$ cat src/rtl/alub_src_sequencer.sv
`default_nettype none
// ============================================================================
// Module   : alub_src_sequencer
// Brief    : ALU B-operand source/immediate sequencer; IMM16 is split into
//            a low-byte issue and a supervised high-byte issue.
// Revision : 1.0
// ============================================================================
module alub_src_sequencer #(
  parameter int TIMEOUT = 15,
  parameter int CW      = 8
) (
  input  logic       CLK,
  input  logic       RESET,
  input  logic       IN_VALID,
  output logic       IN_READY,
  input  logic [2:0] OPCLASS,
  input  logic [3:0] ARGA,
  input  logic [3:0] ARGB,
  input  logic [1:0] LDSINCF,
  input  logic       FLUSH,
  input  logic       ALU_READY,
  output logic [2:0] ALUB_SRCX,
  output logic [3:0] ARGA_X,
  output logic [3:0] ARGB_X,
  output logic [1:0] LDSINCF_X,
  output logic       OUT_VALID,
  output logic       OUT_LAST,
  output logic       HI_PEND,
  output logic       ERR
);

  localparam logic [2:0] OPC_REG_B = 3'd0;
  localparam logic [2:0] OPC_U4    = 3'd1;
  localparam logic [2:0] OPC_U4_0  = 3'd2;
  localparam logic [2:0] OPC_U6    = 3'd3;
  localparam logic [2:0] OPC_U6_0  = 3'd4;
  localparam logic [2:0] OPC_U8    = 3'd5;
  localparam logic [2:0] OPC_IMM16 = 3'd6;

  localparam logic [2:0] SRC_REG_B = 3'd0;
  localparam logic [2:0] SRC_U8H   = 3'd1;
  localparam logic [2:0] SRC_U8    = 3'd2;
  localparam logic [2:0] SRC_U4    = 3'd3;
  localparam logic [2:0] SRC_U4_0  = 3'd4;
  localparam logic [2:0] SRC_U6    = 3'd5;
  localparam logic [2:0] SRC_U6_0  = 3'd6;

  localparam logic [CW-1:0] TMO_LAST = CW'(TIMEOUT - 1);

  typedef enum logic [0:0] {
    PH_IDLE = 1'b0,
    PH_HIGH = 1'b1
  } phase_t;

  phase_t          phase, phase_nx;
  logic [CW-1:0]   tmo_cnt, tmo_nx;
  logic [2:0]      srcx_nx;
  logic [3:0]      arga_nx, argb_nx;
  logic [1:0]      lds_nx;
  logic            valid_nx, last_nx, err_nx;
  logic            ready_c, accept, tmo_hit;

  // Single output register with no skid: a new beat only fits when the
  // current issue is absent or being consumed this very cycle.
  assign ready_c  = RESET && (!OUT_VALID || ALU_READY);
  assign accept   = IN_VALID && ready_c && !FLUSH;
  assign tmo_hit  = (phase == PH_HIGH) && !accept && (tmo_cnt == TMO_LAST);
  assign IN_READY = ready_c;
  assign HI_PEND  = (phase == PH_HIGH);

  always_comb begin
    phase_nx = phase;
    tmo_nx   = tmo_cnt;
    srcx_nx  = ALUB_SRCX;
    arga_nx  = ARGA_X;
    argb_nx  = ARGB_X;
    lds_nx   = LDSINCF_X;
    valid_nx = ALU_READY ? 1'b0 : OUT_VALID;
    last_nx  = OUT_LAST;
    err_nx   = 1'b0;

    if (FLUSH) begin
      valid_nx = 1'b0;
      last_nx  = 1'b0;
      phase_nx = PH_IDLE;
      tmo_nx   = '0;
    end else if (accept) begin
      valid_nx = 1'b1;
      arga_nx  = ARGA;
      argb_nx  = ARGB;
      lds_nx   = LDSINCF;
      if (phase == PH_HIGH) begin
        // The beat after an IMM16 is always the high byte, class ignored.
        srcx_nx  = SRC_U8H;
        last_nx  = 1'b1;
        phase_nx = PH_IDLE;
        tmo_nx   = '0;
      end else begin
        last_nx = 1'b1;
        case (OPCLASS)
          OPC_REG_B: srcx_nx = SRC_REG_B;
          OPC_U4:    srcx_nx = SRC_U4;
          OPC_U4_0:  srcx_nx = SRC_U4_0;
          OPC_U6:    srcx_nx = SRC_U6;
          OPC_U6_0:  srcx_nx = SRC_U6_0;
          OPC_U8:    srcx_nx = SRC_U8;
          OPC_IMM16: begin
            srcx_nx  = SRC_U8;
            last_nx  = 1'b0;
            phase_nx = PH_HIGH;
            tmo_nx   = '0;
          end
          default: begin
            srcx_nx = SRC_REG_B;
            err_nx  = 1'b1;
          end
        endcase
      end
    end else if (phase == PH_HIGH) begin
      if (tmo_hit) begin
        phase_nx = PH_IDLE;
        tmo_nx   = '0;
        err_nx   = 1'b1;
      end else begin
        tmo_nx = tmo_cnt + 1'b1;
      end
    end
  end

  always_ff @(posedge CLK) begin
    if (!RESET) begin
      phase     <= PH_IDLE;
      tmo_cnt   <= '0;
      ALUB_SRCX <= '0;
      ARGA_X    <= '0;
      ARGB_X    <= '0;
      LDSINCF_X <= '0;
      OUT_VALID <= 1'b0;
      OUT_LAST  <= 1'b0;
      ERR       <= 1'b0;
    end else begin
      phase     <= phase_nx;
      tmo_cnt   <= tmo_nx;
      ALUB_SRCX <= srcx_nx;
      ARGA_X    <= arga_nx;
      ARGB_X    <= argb_nx;
      LDSINCF_X <= lds_nx;
      OUT_VALID <= valid_nx;
      OUT_LAST  <= last_nx;
      ERR       <= err_nx;
    end
  end

endmodule
`default_nettype wire

$ cat config.mk
export PLATFORM = asap7
export DESIGN_NAME = alub_src_sequencer
export DESIGN_NICKNAME = d
export VERILOG_FILES = /design/src/rtl/alub_src_sequencer.sv
export SDC_FILE = /design/constraint.sdc
export NUM_CORES = 1
export LEC_CHECK = 0
export BUFFER_PORTS_ARGS = -buffer_cell BUFx2_ASAP7_75t_R
export CORE_MARGIN = 1
export CORE_UTILIZATION = 40
export CORNER = BC
export CTS_CLUSTER_DIAMETER = 40
export DETAILED_ROUTE_END_ITERATION = 12
export HOLD_SLACK_MARGIN = 8.0
export SKIP_CTS_REPAIR_TIMING = 1
export SLEW_MARGIN = 25
export SYNTH_ARGS = -nofsm -noshare
export SYNTH_HDL_FRONTEND = slang
export SYNTH_SLANG_ARGS = --single-unit
$ cat constraint.sdc
# times in ps, capacitances in fF
create_clock -name CLK -period 255 [get_ports CLK]
set_clock_uncertainty 5 [all_clocks]
set_input_delay 51 -clock CLK [delete_from_list [all_inputs] [get_ports CLK]]
set_output_delay 51 -clock CLK [all_outputs]
set_load 1 [all_outputs]
### Word level (Yosys, flattened, before mapping)

Index checks and enable logic that the tools add are counted.
W data, S select, Z words.

| storage, ports and cells | value |
|---|---|
| register bits | 25 |
| bits of input ports | 18 |
| output and inout port bits | 18 |
| logic and storage cells | 58 |

| operators by class | value |
|---|---|
| $add $sub $neg | 1 |
| equal/unequal tests | 7 |
| multiplexer cells | 21 |
| bitwise operators | 2 |
| reductions and logical operators | 18 |

Operators by type and width:

| cell | number |
|---|---|
| $mux W8 | 5 |
| $pmux W3 S5 | 1 |
| $mux W1 | 14 |
| $eq A3 B3 Y1 const B | 3 |
| $add A8 B1 Y8 const B | 1 |
| $eq A8 B4 Y1 const B | 1 |
| $reduce_or A7 Y1 | 1 |
| $eq A3 B2 Y1 const B | 2 |
| $reduce_bool A2 Y1 | 3 |
| $logic_and A1 B1 Y1 | 5 |
| $reduce_and A2 Y1 | 2 |
| $reduce_or A2 Y1 | 2 |
| $eq A3 B1 Y1 const B | 1 |
| $logic_not A1 Y1 | 3 |
| $logic_not A3 Y1 | 1 |
| $mux W3 | 1 |
| $not A1 Y1 | 2 |
| $logic_or A1 B1 Y1 | 1 |

### Depth between registers and ports, before layout

Gate-level depths: netlist of run 1.

| logic depth | value |
|---|---|
| word-level depth | 11 |
| gate-level depth with buffers | 7 |
| depth with buffers taken out | 5 |

### Worst setup path before layout of run 1

No wires, ideal clock.

| path | value |
|---|---|
| path kind | in2reg |
| start | in RESET |
| end | reg tmo_cnt[5] |
| setup time | 10.1 ps |
| arrival time | 172.7 ps |
| setup slack | 67.2 ps |
| stages | 7 |
| path buffers | 2 |
| cells stage by stage | BUFx6f -> INVx1 -> OR4x1 -> OA21x2 -> BUFx6f -> AO21x1 -> AO33x2 |

| between the ends | value |
|---|---|
| word-level cells in the longest chain between the ends | 9 |
| elaborated cells between the ends (all ways) | 13 |
| those cells by class | mux: 3; bitwise: 1; reduce/logical: 9 |

RTL lines:

| what | RTL line | RTL |
|---|---|---|
| from (decl) | 13 | `input logic RESET,` |
| $logic_and A1 B1 Y1 | 65 | `assign ready_c = RESET && (!OUT_VALID \|\| ALU_READY);` |
| $logic_and A1 B1 Y1 (2 in a row) | 66 | `assign accept = IN_VALID && ready_c && !FLUSH;` |
| $logic_not A1 Y1 | 67 | `assign tmo_hit = (phase == PH_HIGH) && !accept && (tmo_cnt == TMO_LAST);` |
| $logic_and A1 B1 Y1 (2 in a row) | 67 |  |
| $mux W8 | 120 | `if (tmo_hit) begin` |
| $mux W8 | 119 | `end else if (phase == PH_HIGH) begin` |
| $mux W8 | 87 | `end else if (accept) begin` |
| to (signal assigned) | 143 | `tmo_cnt <= tmo_nx;` |
| to (decl) | 56 | `logic [CW-1:0] tmo_cnt, tmo_nx;` |

Several ways; a longest one is shown, not always the timed one. The select of a mux whose other input is x is not followed.
A chain may end at the register's enable or synchronous reset.

### Worst setup path after layout of run 1

| path | value |
|---|---|
| start | reg phase (netlist: HI_PEND) |
| end | out HI_PEND |

RTL lines:

| what | RTL line | RTL |
|---|---|---|
| from (decl) | 55 | `phase_t phase, phase_nx;` |
| from (signal assigned) | 142 | `phase <= phase_nx;` |
| to (decl) | 28 | `output logic HI_PEND,` |

No word-level cell between the ends.

==> flow_summary.toml, run 1 <==
[outcome]
outcome = "completed"

[detailed_routing]
wire_per_inst_um = 1.48
drt_iter0_drc = 39
wl_um = 334
vias_per_cell = 5.94
drc = 0
final_antenna_net_count = 0
routed-via-count = 1343
drt_pass1_iterations = 3

[min_path]
hp-class = "in -> reg"

[placement]
place_congestion = 0.483
hpwl_um = 261
port_buffers = 35

[clocking]
cts_tree = "done"
cts_max_path_buffers = 2
root_buffer = "BUFx2"
clk_pin_slew_ps = 34
clk_latency_ps = 38
clock_sinks = 25
cts_max_level = 1
cts_buffers = 3

[setup_path]
crit_fanout = 11
critPathArrivalTime_ps = 156
critPathRequiredTime_ps = 199
crit_type = "reg -> out"
end_kind = "output pin"
start_kind = "flip-flop"

[sta]
hold_viol = 0
rsz0062_at_grt = "false"
period_share_pct = 83.2
fmax_mhz = 4720
whs_ps = 22.7
fin_setup_tns_ps = 0
drv_slew = 0
slew_headroom_pct = 80.4
worst_slew_pin_slew_ps = 62.7
setup_viol = 0
layout_min_cycle_time_ps = 212

[synthesis]
ys_types = 21
yosys_warnings = 1
seq_area_frac_synth_pct = 41.0
syn_nets = 164
syn-cell-area_um2 = 17.8
ys_seq_elements = 25
synth.avg_cell_area_um2 = 0.122
syn_inst = 146

[power]
swShare_pct = 22.3
p_total_w = 0.000312
internal_power_w = 0.000242
max-vdd-ir-drop_v = 0.00327
clockPowerShare_pct = 37.8
seqPwrFrac_pct = 49.7
combPwrFrac_pct = 12.5
p_leak_nw = 13.6
netSwitchingPower_w = 0.0000694
powerDensity_nw_per_um2 = 14300

[grt]
grt_first_pass_wirelength_um = 562
overflow = 0
grt_pass1_vias = 1303
grt_max_degree = 21
grtUsageTotal_pct = 5.73

[floorplanning]
fp.dieArea_um2 = 75.1
row_count = 24
die_x_um = 8.67
chipHeight_um = 8.67
initial_core_util_pct = 41.3
io_pins = 36
core_um2 = 43.0

[finish]
fin_nets = 197
drive_above_1_share_pct = 46.6
antenna_cells = 0
fin_util_pct = 50.6
area_growth_syn_to_layout_pct = 22.4

[flow_run]
max-cap-violations = 0
[final cells by class]
class / count / area [um^2]
Inverter: 28 / 1.22
Timing Repair Buffer: 37 / 2.73
Tap cell: 48 / 1.40
Clock buffer: 4 / 0.656
Fill cell: 247 / 21.3
Multi-Input combinational cell: 84 / 8.47
Sequential cell: 25 / 7.29
[registers in the layout, indices dropped and copies added, names as in the netlist]
name and cells:
ARGA_X 4, OUT_LAST 1, HI_PEND 1, OUT_VALID 1, LDSINCF_X 2, tmo_cnt 8, ERR 1, ALUB_SRCX 3
ARGB_X 4
[metrics by stage]
step / setup WS, ps / area [um^2] / cells
after global routing: 34.6 / 21.8 / 226
after global placement: 50.6 / 21.1 / 222
final: 42.9 / 21.8 / 226
after detailed placement: 49.9 / 21.1 / 222
after floorplan: 67.2 / 17.8 / 146
after CTS: 42.2 / 21.8 / 226
[worst max-delay path, stage by stage, from the launching register on]
cell and delay [ps]:
DFFHQNx1 66, INVx1 28, BUFx2 22
[power groups by stage]
stage | clock network (W) | logic [W] | registers [W]
5_1_grt | 0.000124 | 0.0000411 | 0.000155
4_1_cts | 0.000120 | 0.0000393 | 0.000155
2_1_floorplan | 0 | 0.0000262 | 0.000160
6_report | 0.000118 | 0.0000388 | 0.000155
3_5_place_dp | 0 | 0.0000391 | 0.000161
3_3_place_gp | 0 | 0.0000389 | 0.000161
[cell families after synthesis]
logic type	synth area share (%)
AO/OA/AOI/OAI	24.6
XOR/XNOR	0.902
AND/OR/NAND/NOR	22.1
flip-flops	41.0
buffers and inverters	11.4
[synthesized netlist by cell type]
master	instances	area share (%)
AO33x2	1	0.82
AND3x1	3	1.5
AOI21x1	3	2.0
AND5x1	1	0.66
AND4x1	3	1.7
NOR2x1	4	2.0
OAI21x1	5	3.3
DFFHQNx1	25	41
AO21x1	8	3.9
OA211x2	17	11
OA21x2	6	3.4
XNOR2x2	1	0.90
OR4x1	5	2.9
BUFx2	7	2.9
OR2x2	13	6.4
AND2x2	4	2.0
INVx1	28	6.9
OR3x1	4	2.0
NAND2x1	5	2.5
OR5x1	1	0.66
BUFx6f	2	1.6
[final timing paths]
kind                    from         end  slack [ps]  depth (start not counted)
hold / removal      IN_VALID   OUT_VALID          23                          2
hold reg to reg   tmo_cnt[7]  tmo_cnt[7]          34                          1
setup reg to reg  tmo_cnt[0]  tmo_cnt[7]          71                          4
setup / recovery     HI_PEND     HI_PEND          43                          2
[layout by cell type, fill, tap and decap left out, drive strengths merged]
cell type / count
OA211: 17
AND5: 1
AOI21: 3
AND2: 4
BUF: 41
AND4: 3
OR5: 1
AO21: 8
XNOR2: 1
OR2: 13
OA21: 6
AND3: 3
DFFHQN: 25
NAND2: 5
OR4: 5
AO33: 1
NOR2: 4
OR3: 4
OAI21: 5
INV: 28
[routing by layer]
metal / routed length, um / up-vias / global-route usage (%)
M1: - / 553 / -
M2: 124 / 692 / 11.1
M3: 152 / 68 / 11.6
M4: 31 / 28 / 2.22
M5: 25 / 2 / 2.94
M6: 0 / 0 / 0
M7: 0 / - / 0
(Power assumes the default switching activity.)
==> inputs of run 2 (changes only) <==
PLACE_DENSITY = 0.67   (was default)
clock period = 180 ps   (was 255 ps; I/O delays follow)
==> flow_summary.toml, run 2 (synthesis results as in run 1) <==
[setup_path]
critPathRequiredTime_ps = 205
critPathArrivalTime_ps = 200
reg2reg_slack_ps = 5
start_kind = "flip-flop"
end_kind = "flip-flop"
crit_type = "reg -> reg"
r2r_start = "OUT_VALID"
crit_fanout = 6
rr_endpoint = "tmo_cnt[0]"
ff2ff_path_depth = 5

[floorplanning]
initial_core_util_pct = 41.3
core_um2 = 43.0
row_count = 24
chipHeight_um = 8.67
die_x_um = 8.67
io_pins = 36
fp.dieArea_um2 = 75.1

[clocking]
clk_latency_ps = 38
cts_max_level = 1
root_buffer = "BUFx2"
clk_pin_slew_ps = 35
cts_buffers = 3
cts_max_path_buffers = 2
cts_tree = "done"
clock_sinks = 25

[finish]
top_register = "tmo_cnt"
largest_register_ffs = 8
layout_common_cells = "BUFx2 (39), INVx1 (28), DFFHQNx1 (24), OA211x2 (17)"
multi_input_area_um2 = 8.49
antenna_cells = 0
reg_top3 = "tmo_cnt x8, ARGA_X x4, ARGB_X x4"
drive_above_1_share_pct = 51.6
final_common_cell = "BUFx2"
seq_area_um2 = 7.30
area_growth_syn_to_layout_pct = 30.0
fin_nets = 211
fillers = 234
final_area_um2 = 23.1

[placement]
hpwl_um = 272
dpl-instance-area_um2 = 22.2
port_buffers = 35
place_congestion = 0.499

[detailed_routing]
drc = 0
wire_per_inst_um = 1.43
drt_pass1_iterations = 3
wl_m3_um = 162
drt_iter0_drc = 17
routed-via-count = 1382
wl_um = 344
wl_m4_um = 17
final_antenna_net_count = 0
wl_m2_um = 143
vias_per_cell = 5.76

[min_path]
hp-class = "in -> reg"
worstHoldEndpoint = "ARGB_X[0]"
hold_depth = 2
hold_start = "ARGB[0]"

[outcome]
outcome = "completed"

[sta]
worst_slew_pin_slew_ps = 34.5
period_share_pct = 97.0
rsz0062_at_grt = "false"
hold_viol = 0
drv_slew = 0
layout_min_cycle_time_ps = 175
fmax_mhz = 5730
slew_headroom_pct = 89.2
setup_viol = 0

[power]
p_leak_nw = 15.8
powerDensity_nw_per_um2 = 19200
p_total_w = 0.000445
max-vdd-ir-drop_v = 0.00455

[grt]
overflow = 0
grtUsageTotal_pct = 5.68
grt_max_degree = 21
grt_first_pass_wirelength_um = 567
grt_pass1_vias = 1381

[flow_run]
max-cap-violations = 0
-- run 2: changes by cell type in the layout (fill, tap and decap cells not counted) --
| cell | before | now |
|---|---|---|
| BUFx2 | 38 | 39 |
| DFFHQNx1 | 25 | 24 |
| BUFx3 | 2 | 13 |
| BUFx6f | 0 | 2 |
| AND4x2 | 0 | 1 |
| DFFHQNx2 | 0 | 1 |
| AND4x1 | 3 | 2 |
-- run 2: area by class of cell --
type | instances | area share, %
clock buffer | 4 | 2.84
timing repair buffer | 51 | 17.5
tap | 48 | 6.05
inverter | 28 | 5.30
sequential | 25 | 31.6
multi-input combinational | 84 | 36.7
-- run 2: per-stage QoR --
stage / hold slack, ps / setup WS (ps) / setup TNS, ps / std cells / util [%]
final: 11.0 / 5.45 / 0 / 240 / 53.7
after global routing: 9.18 / 1.28 / 0 / 240 / 53.7
after CTS: 7.20 / -6.31 / -6.31 / 237 / 53.1
after detailed placement: 33.0 / -0.585 / -0.585 / 233 / 51.6
after global placement: 32.5 / 1.52 / 0 / 233 / 51.6
after floorplan: 31.0 / 2.30 / 0 / 146 / -
-- run 2: critical path, stage by stage (launching register included) --
cell,delay (ps)
DFFHQNx1,48
OR2x2,20
AND4x2,33
AO21x1,22
XNOR2x2,24
AND2x2,14
-- run 2: metal layers --
layer / track usage, % / vias to the layer above / share of wire, %
M3: 11.5 / 67 / 47
M7: 0 / - / 0
M2: 12.0 / 711 / 42
M1: - / 581 / -
M5: 2.43 / 0 / 5.8
M4: 1.51 / 23 / 4.9
M6: 0 / 0 / 0
-- run 2: power breakdown --
group	internal (W)	switching (W)
Sequential	0.000217	0.00000227
Clock	0.0000971	0.0000704
Combinational	0.0000315	0.0000267
-- run 2: worst max-delay path by stage --
| stage | from | end | slack [ps] | cells past startpoint |
|---|---|---|---|---|
| 6_report | OUT_VALID | tmo_cnt[0] | 5 | 5 |
| 5_1_grt | OUT_VALID | IN_READY | 1 | 3 |
| 4_1_cts | HI_PEND | HI_PEND | -6 | 3 |
| 3_5_place_dp | ALU_READY | tmo_cnt[2] | -0.6 | 6 |
| 3_3_place_gp | ALU_READY | HI_PEND | 2 | 6 |
| 2_1_floorplan | OUT_VALID | tmo_cnt[0] | 2 | 6 |
==> inputs of run 3 (changes only) <==
ABC_AREA = 1   (was default)
PLACE_DENSITY = 0.66   (was 0.67)
SLEW_MARGIN = default   (was 25)
clock period = 150 ps   (was 180 ps; I/O delays follow)
==> flow_summary.toml, run 3 <==
[setup_path]
critPathRequiredTime_ps = 115
critPathArrivalTime_ps = 129
crit_type = "reg -> out"
path_common_cell = "BUFx3"
critPathLaunch = "OUT_VALID"
end_kind = "output pin"
crit_fanout = 3
critical_path.cell_chain = "BUFx3 -> OA21x2 -> BUFx3"
r2r_start = "OUT_VALID"
cp_slowest_stage_delay_ps = 45
start_kind = "flip-flop"
crit_slowest_cell = "DFFHQNx1"

[synthesis]
async_flop_share_pct = 0
synth_fa_ha_area_share_pct = 0
seq_area_frac_synth_pct = 39.4
syn-cell-area_um2 = 18.5
syn_nets = 170
synthSimpleGateAreaFrac_pct = 20.6
synth.avg_cell_area_um2 = 0.122
synth_largest_area_cell = "DFFHQNx1"
synthTopCellsByCount = "OA21x2 (31), INVx1 (30), DFFHQNx1 (25)"
ys_types = 21
yosys_warnings = 1
synth_comb_area_leader = "compound AO/OA/AOI/OAI gates"
synth-compound-area-share_pct = 30.2
synth_area_leaders = "DFFHQNx1 (39%), OA21x2 (17%), INVx1 (7.1%), OAI21x1 (6.3%), NOR2x1 (6.1%)"
synth_most_common_cell = "OA21x2"
syn_inst = 152
ys_seq_elements = 25
synth-xor-area-share_pct = 0.866
yosysTopAreaCellShare_pct = 39.4
synth_flop_cell = "DFFHQNx1"

[sta]
setup_slack_ps = -14.0
setup_viol = 9
layout_min_cycle_time_ps = 164
rsz0062_at_grt = "true"
drv_slew = 0
fin_setup_tns_ps = -42.4
period_share_pct = 109
fmax_mhz = 6100
worst_slew_pin_slew_ps = 34.9
slew_headroom_pct = 89.1
hold_viol = 0

[placement]
place_congestion = 0.513
hpwl_um = 299
dp.cells = 266
port_buffers = 35

[finish]
layout_common_cells = "BUFx2 (47), BUFx3 (39), OA21x2 (31), INVx1 (27), DFFHQNx1 (25)"
top_register = "tmo_cnt"
area_growth_syn_to_layout_pct = 52.0
reg_top3 = "tmo_cnt x8, ARGA_X x4, ARGB_X x4"
fillers = 232
final_common_cell = "BUFx2"
largest_register_ffs = 8
antenna_cells = 0
multi_input_area_um2 = 9.75
final_cell_count_no_fill = 290
fin_nets = 261
drive_above_1_share_pct = 58.3
seq_area_um2 = 7.29

[detailed_routing]
drt_iter0_drc = 8
wl_um = 370
drt_pass1_iterations = 2
wire_per_inst_um = 1.28
vias_per_cell = 5.30
final_antenna_net_count = 0
routed-via-count = 1538
drc = 0

[floorplanning]
row_count = 24
die_x_um = 8.80
core_um2 = 43.7
chipHeight_um = 8.80
initial_core_util_pct = 42.3
fp.dieArea_um2 = 77.5
io_pins = 36

[power]
max-vdd-ir-drop_v = 0.00787
powerDensity_nw_per_um2 = 19800
p_leak_nw = 20.5

[grt]
grtUsageTotal_pct = 5.98
overflow = 0
grt_max_degree = 16
grt_pass1_vias = 1470
grt_first_pass_wirelength_um = 598

[flow_run]
max-cap-violations = 0

[clocking]
clk_latency_ps = 38
cts_max_level = 1
clock_sinks = 25
root_buffer = "BUFx2"
cts_buffers = 3
clk_pin_slew_ps = 34
cts_max_path_buffers = 2
cts_tree = "done"

[outcome]
violations = "negative setup slack"
outcome = "finished, violations left"

[min_path]
hold_start = "ARGB[1]"
hp-class = "in -> reg"
[run 3: critical path: cells and delay by family, from the launching register on]
family	cells	cell delay, ps
buf+inv	2	30
compound gates	1	16
flops	1	45
[run 3: worst paths after layout]
path	to	slack, ps	depth (start not counted)
worst max-delay path	IN_READY	-14	3
worst min-delay path	ARGB_X[1]	10	3
worst max register to register	tmo_cnt[3]	-5	8
worst min register to register	tmo_cnt[7]	44	2
[run 3: layout make-up]
| class | count | share of cell area, % |
|---|---|---|
| timing repair buffer | 90 | 27.0 |
| multi-input combinational | 92 | 34.6 |
| sequential | 25 | 25.9 |
| tap | 48 | 4.97 |
| clock buffer | 4 | 2.33 |
| inverter | 31 | 5.13 |
[run 3: metrics by stage]
stage	total power [W]	setup WS, ps	hold slack, ps	cell area (um^2)	utilization [%]
6_report	0.000556	-14.0	9.83	28.2	64.4
5_1_grt	0.000569	-18.2	8.23	28.2	64.4
4_1_cts	0.000549	-17.8	-2.27	26.1	59.7
3_5_place_dp	0.000355	-9.34	42.2	25.5	58.2
3_3_place_gp	0.000354	-8.87	41.0	25.5	58.2
2_1_floorplan	0.000317	-24.4	30.6	18.5	-
[run 3: metal layers]
layer,wire (um),global-route usage [%]
M3,182,12.5
M2,144,12.4
M5,17,2.47
M7,0,0
M4,26,1.45
M6,0,0
[run 3: kinds of logic (layout without fill, tap and decap cells)]
kind of cell	count (synthesis)	in the layout
AOI/OAI and AO/OA	52	52
and+or+nand+nor	39	39
buffers and inverters	35	125
DFF	25	25
xor gates and xnor gates	1	1
[run 3: power breakdown]
group          leakage [nW]  internal [W]  switching, W
clock                 0.587      0.000117     0.0000845
sequential             4.10      0.000260    0.00000239
combinational          15.8     0.0000541     0.0000385
total                  20.5      0.000431      0.000125
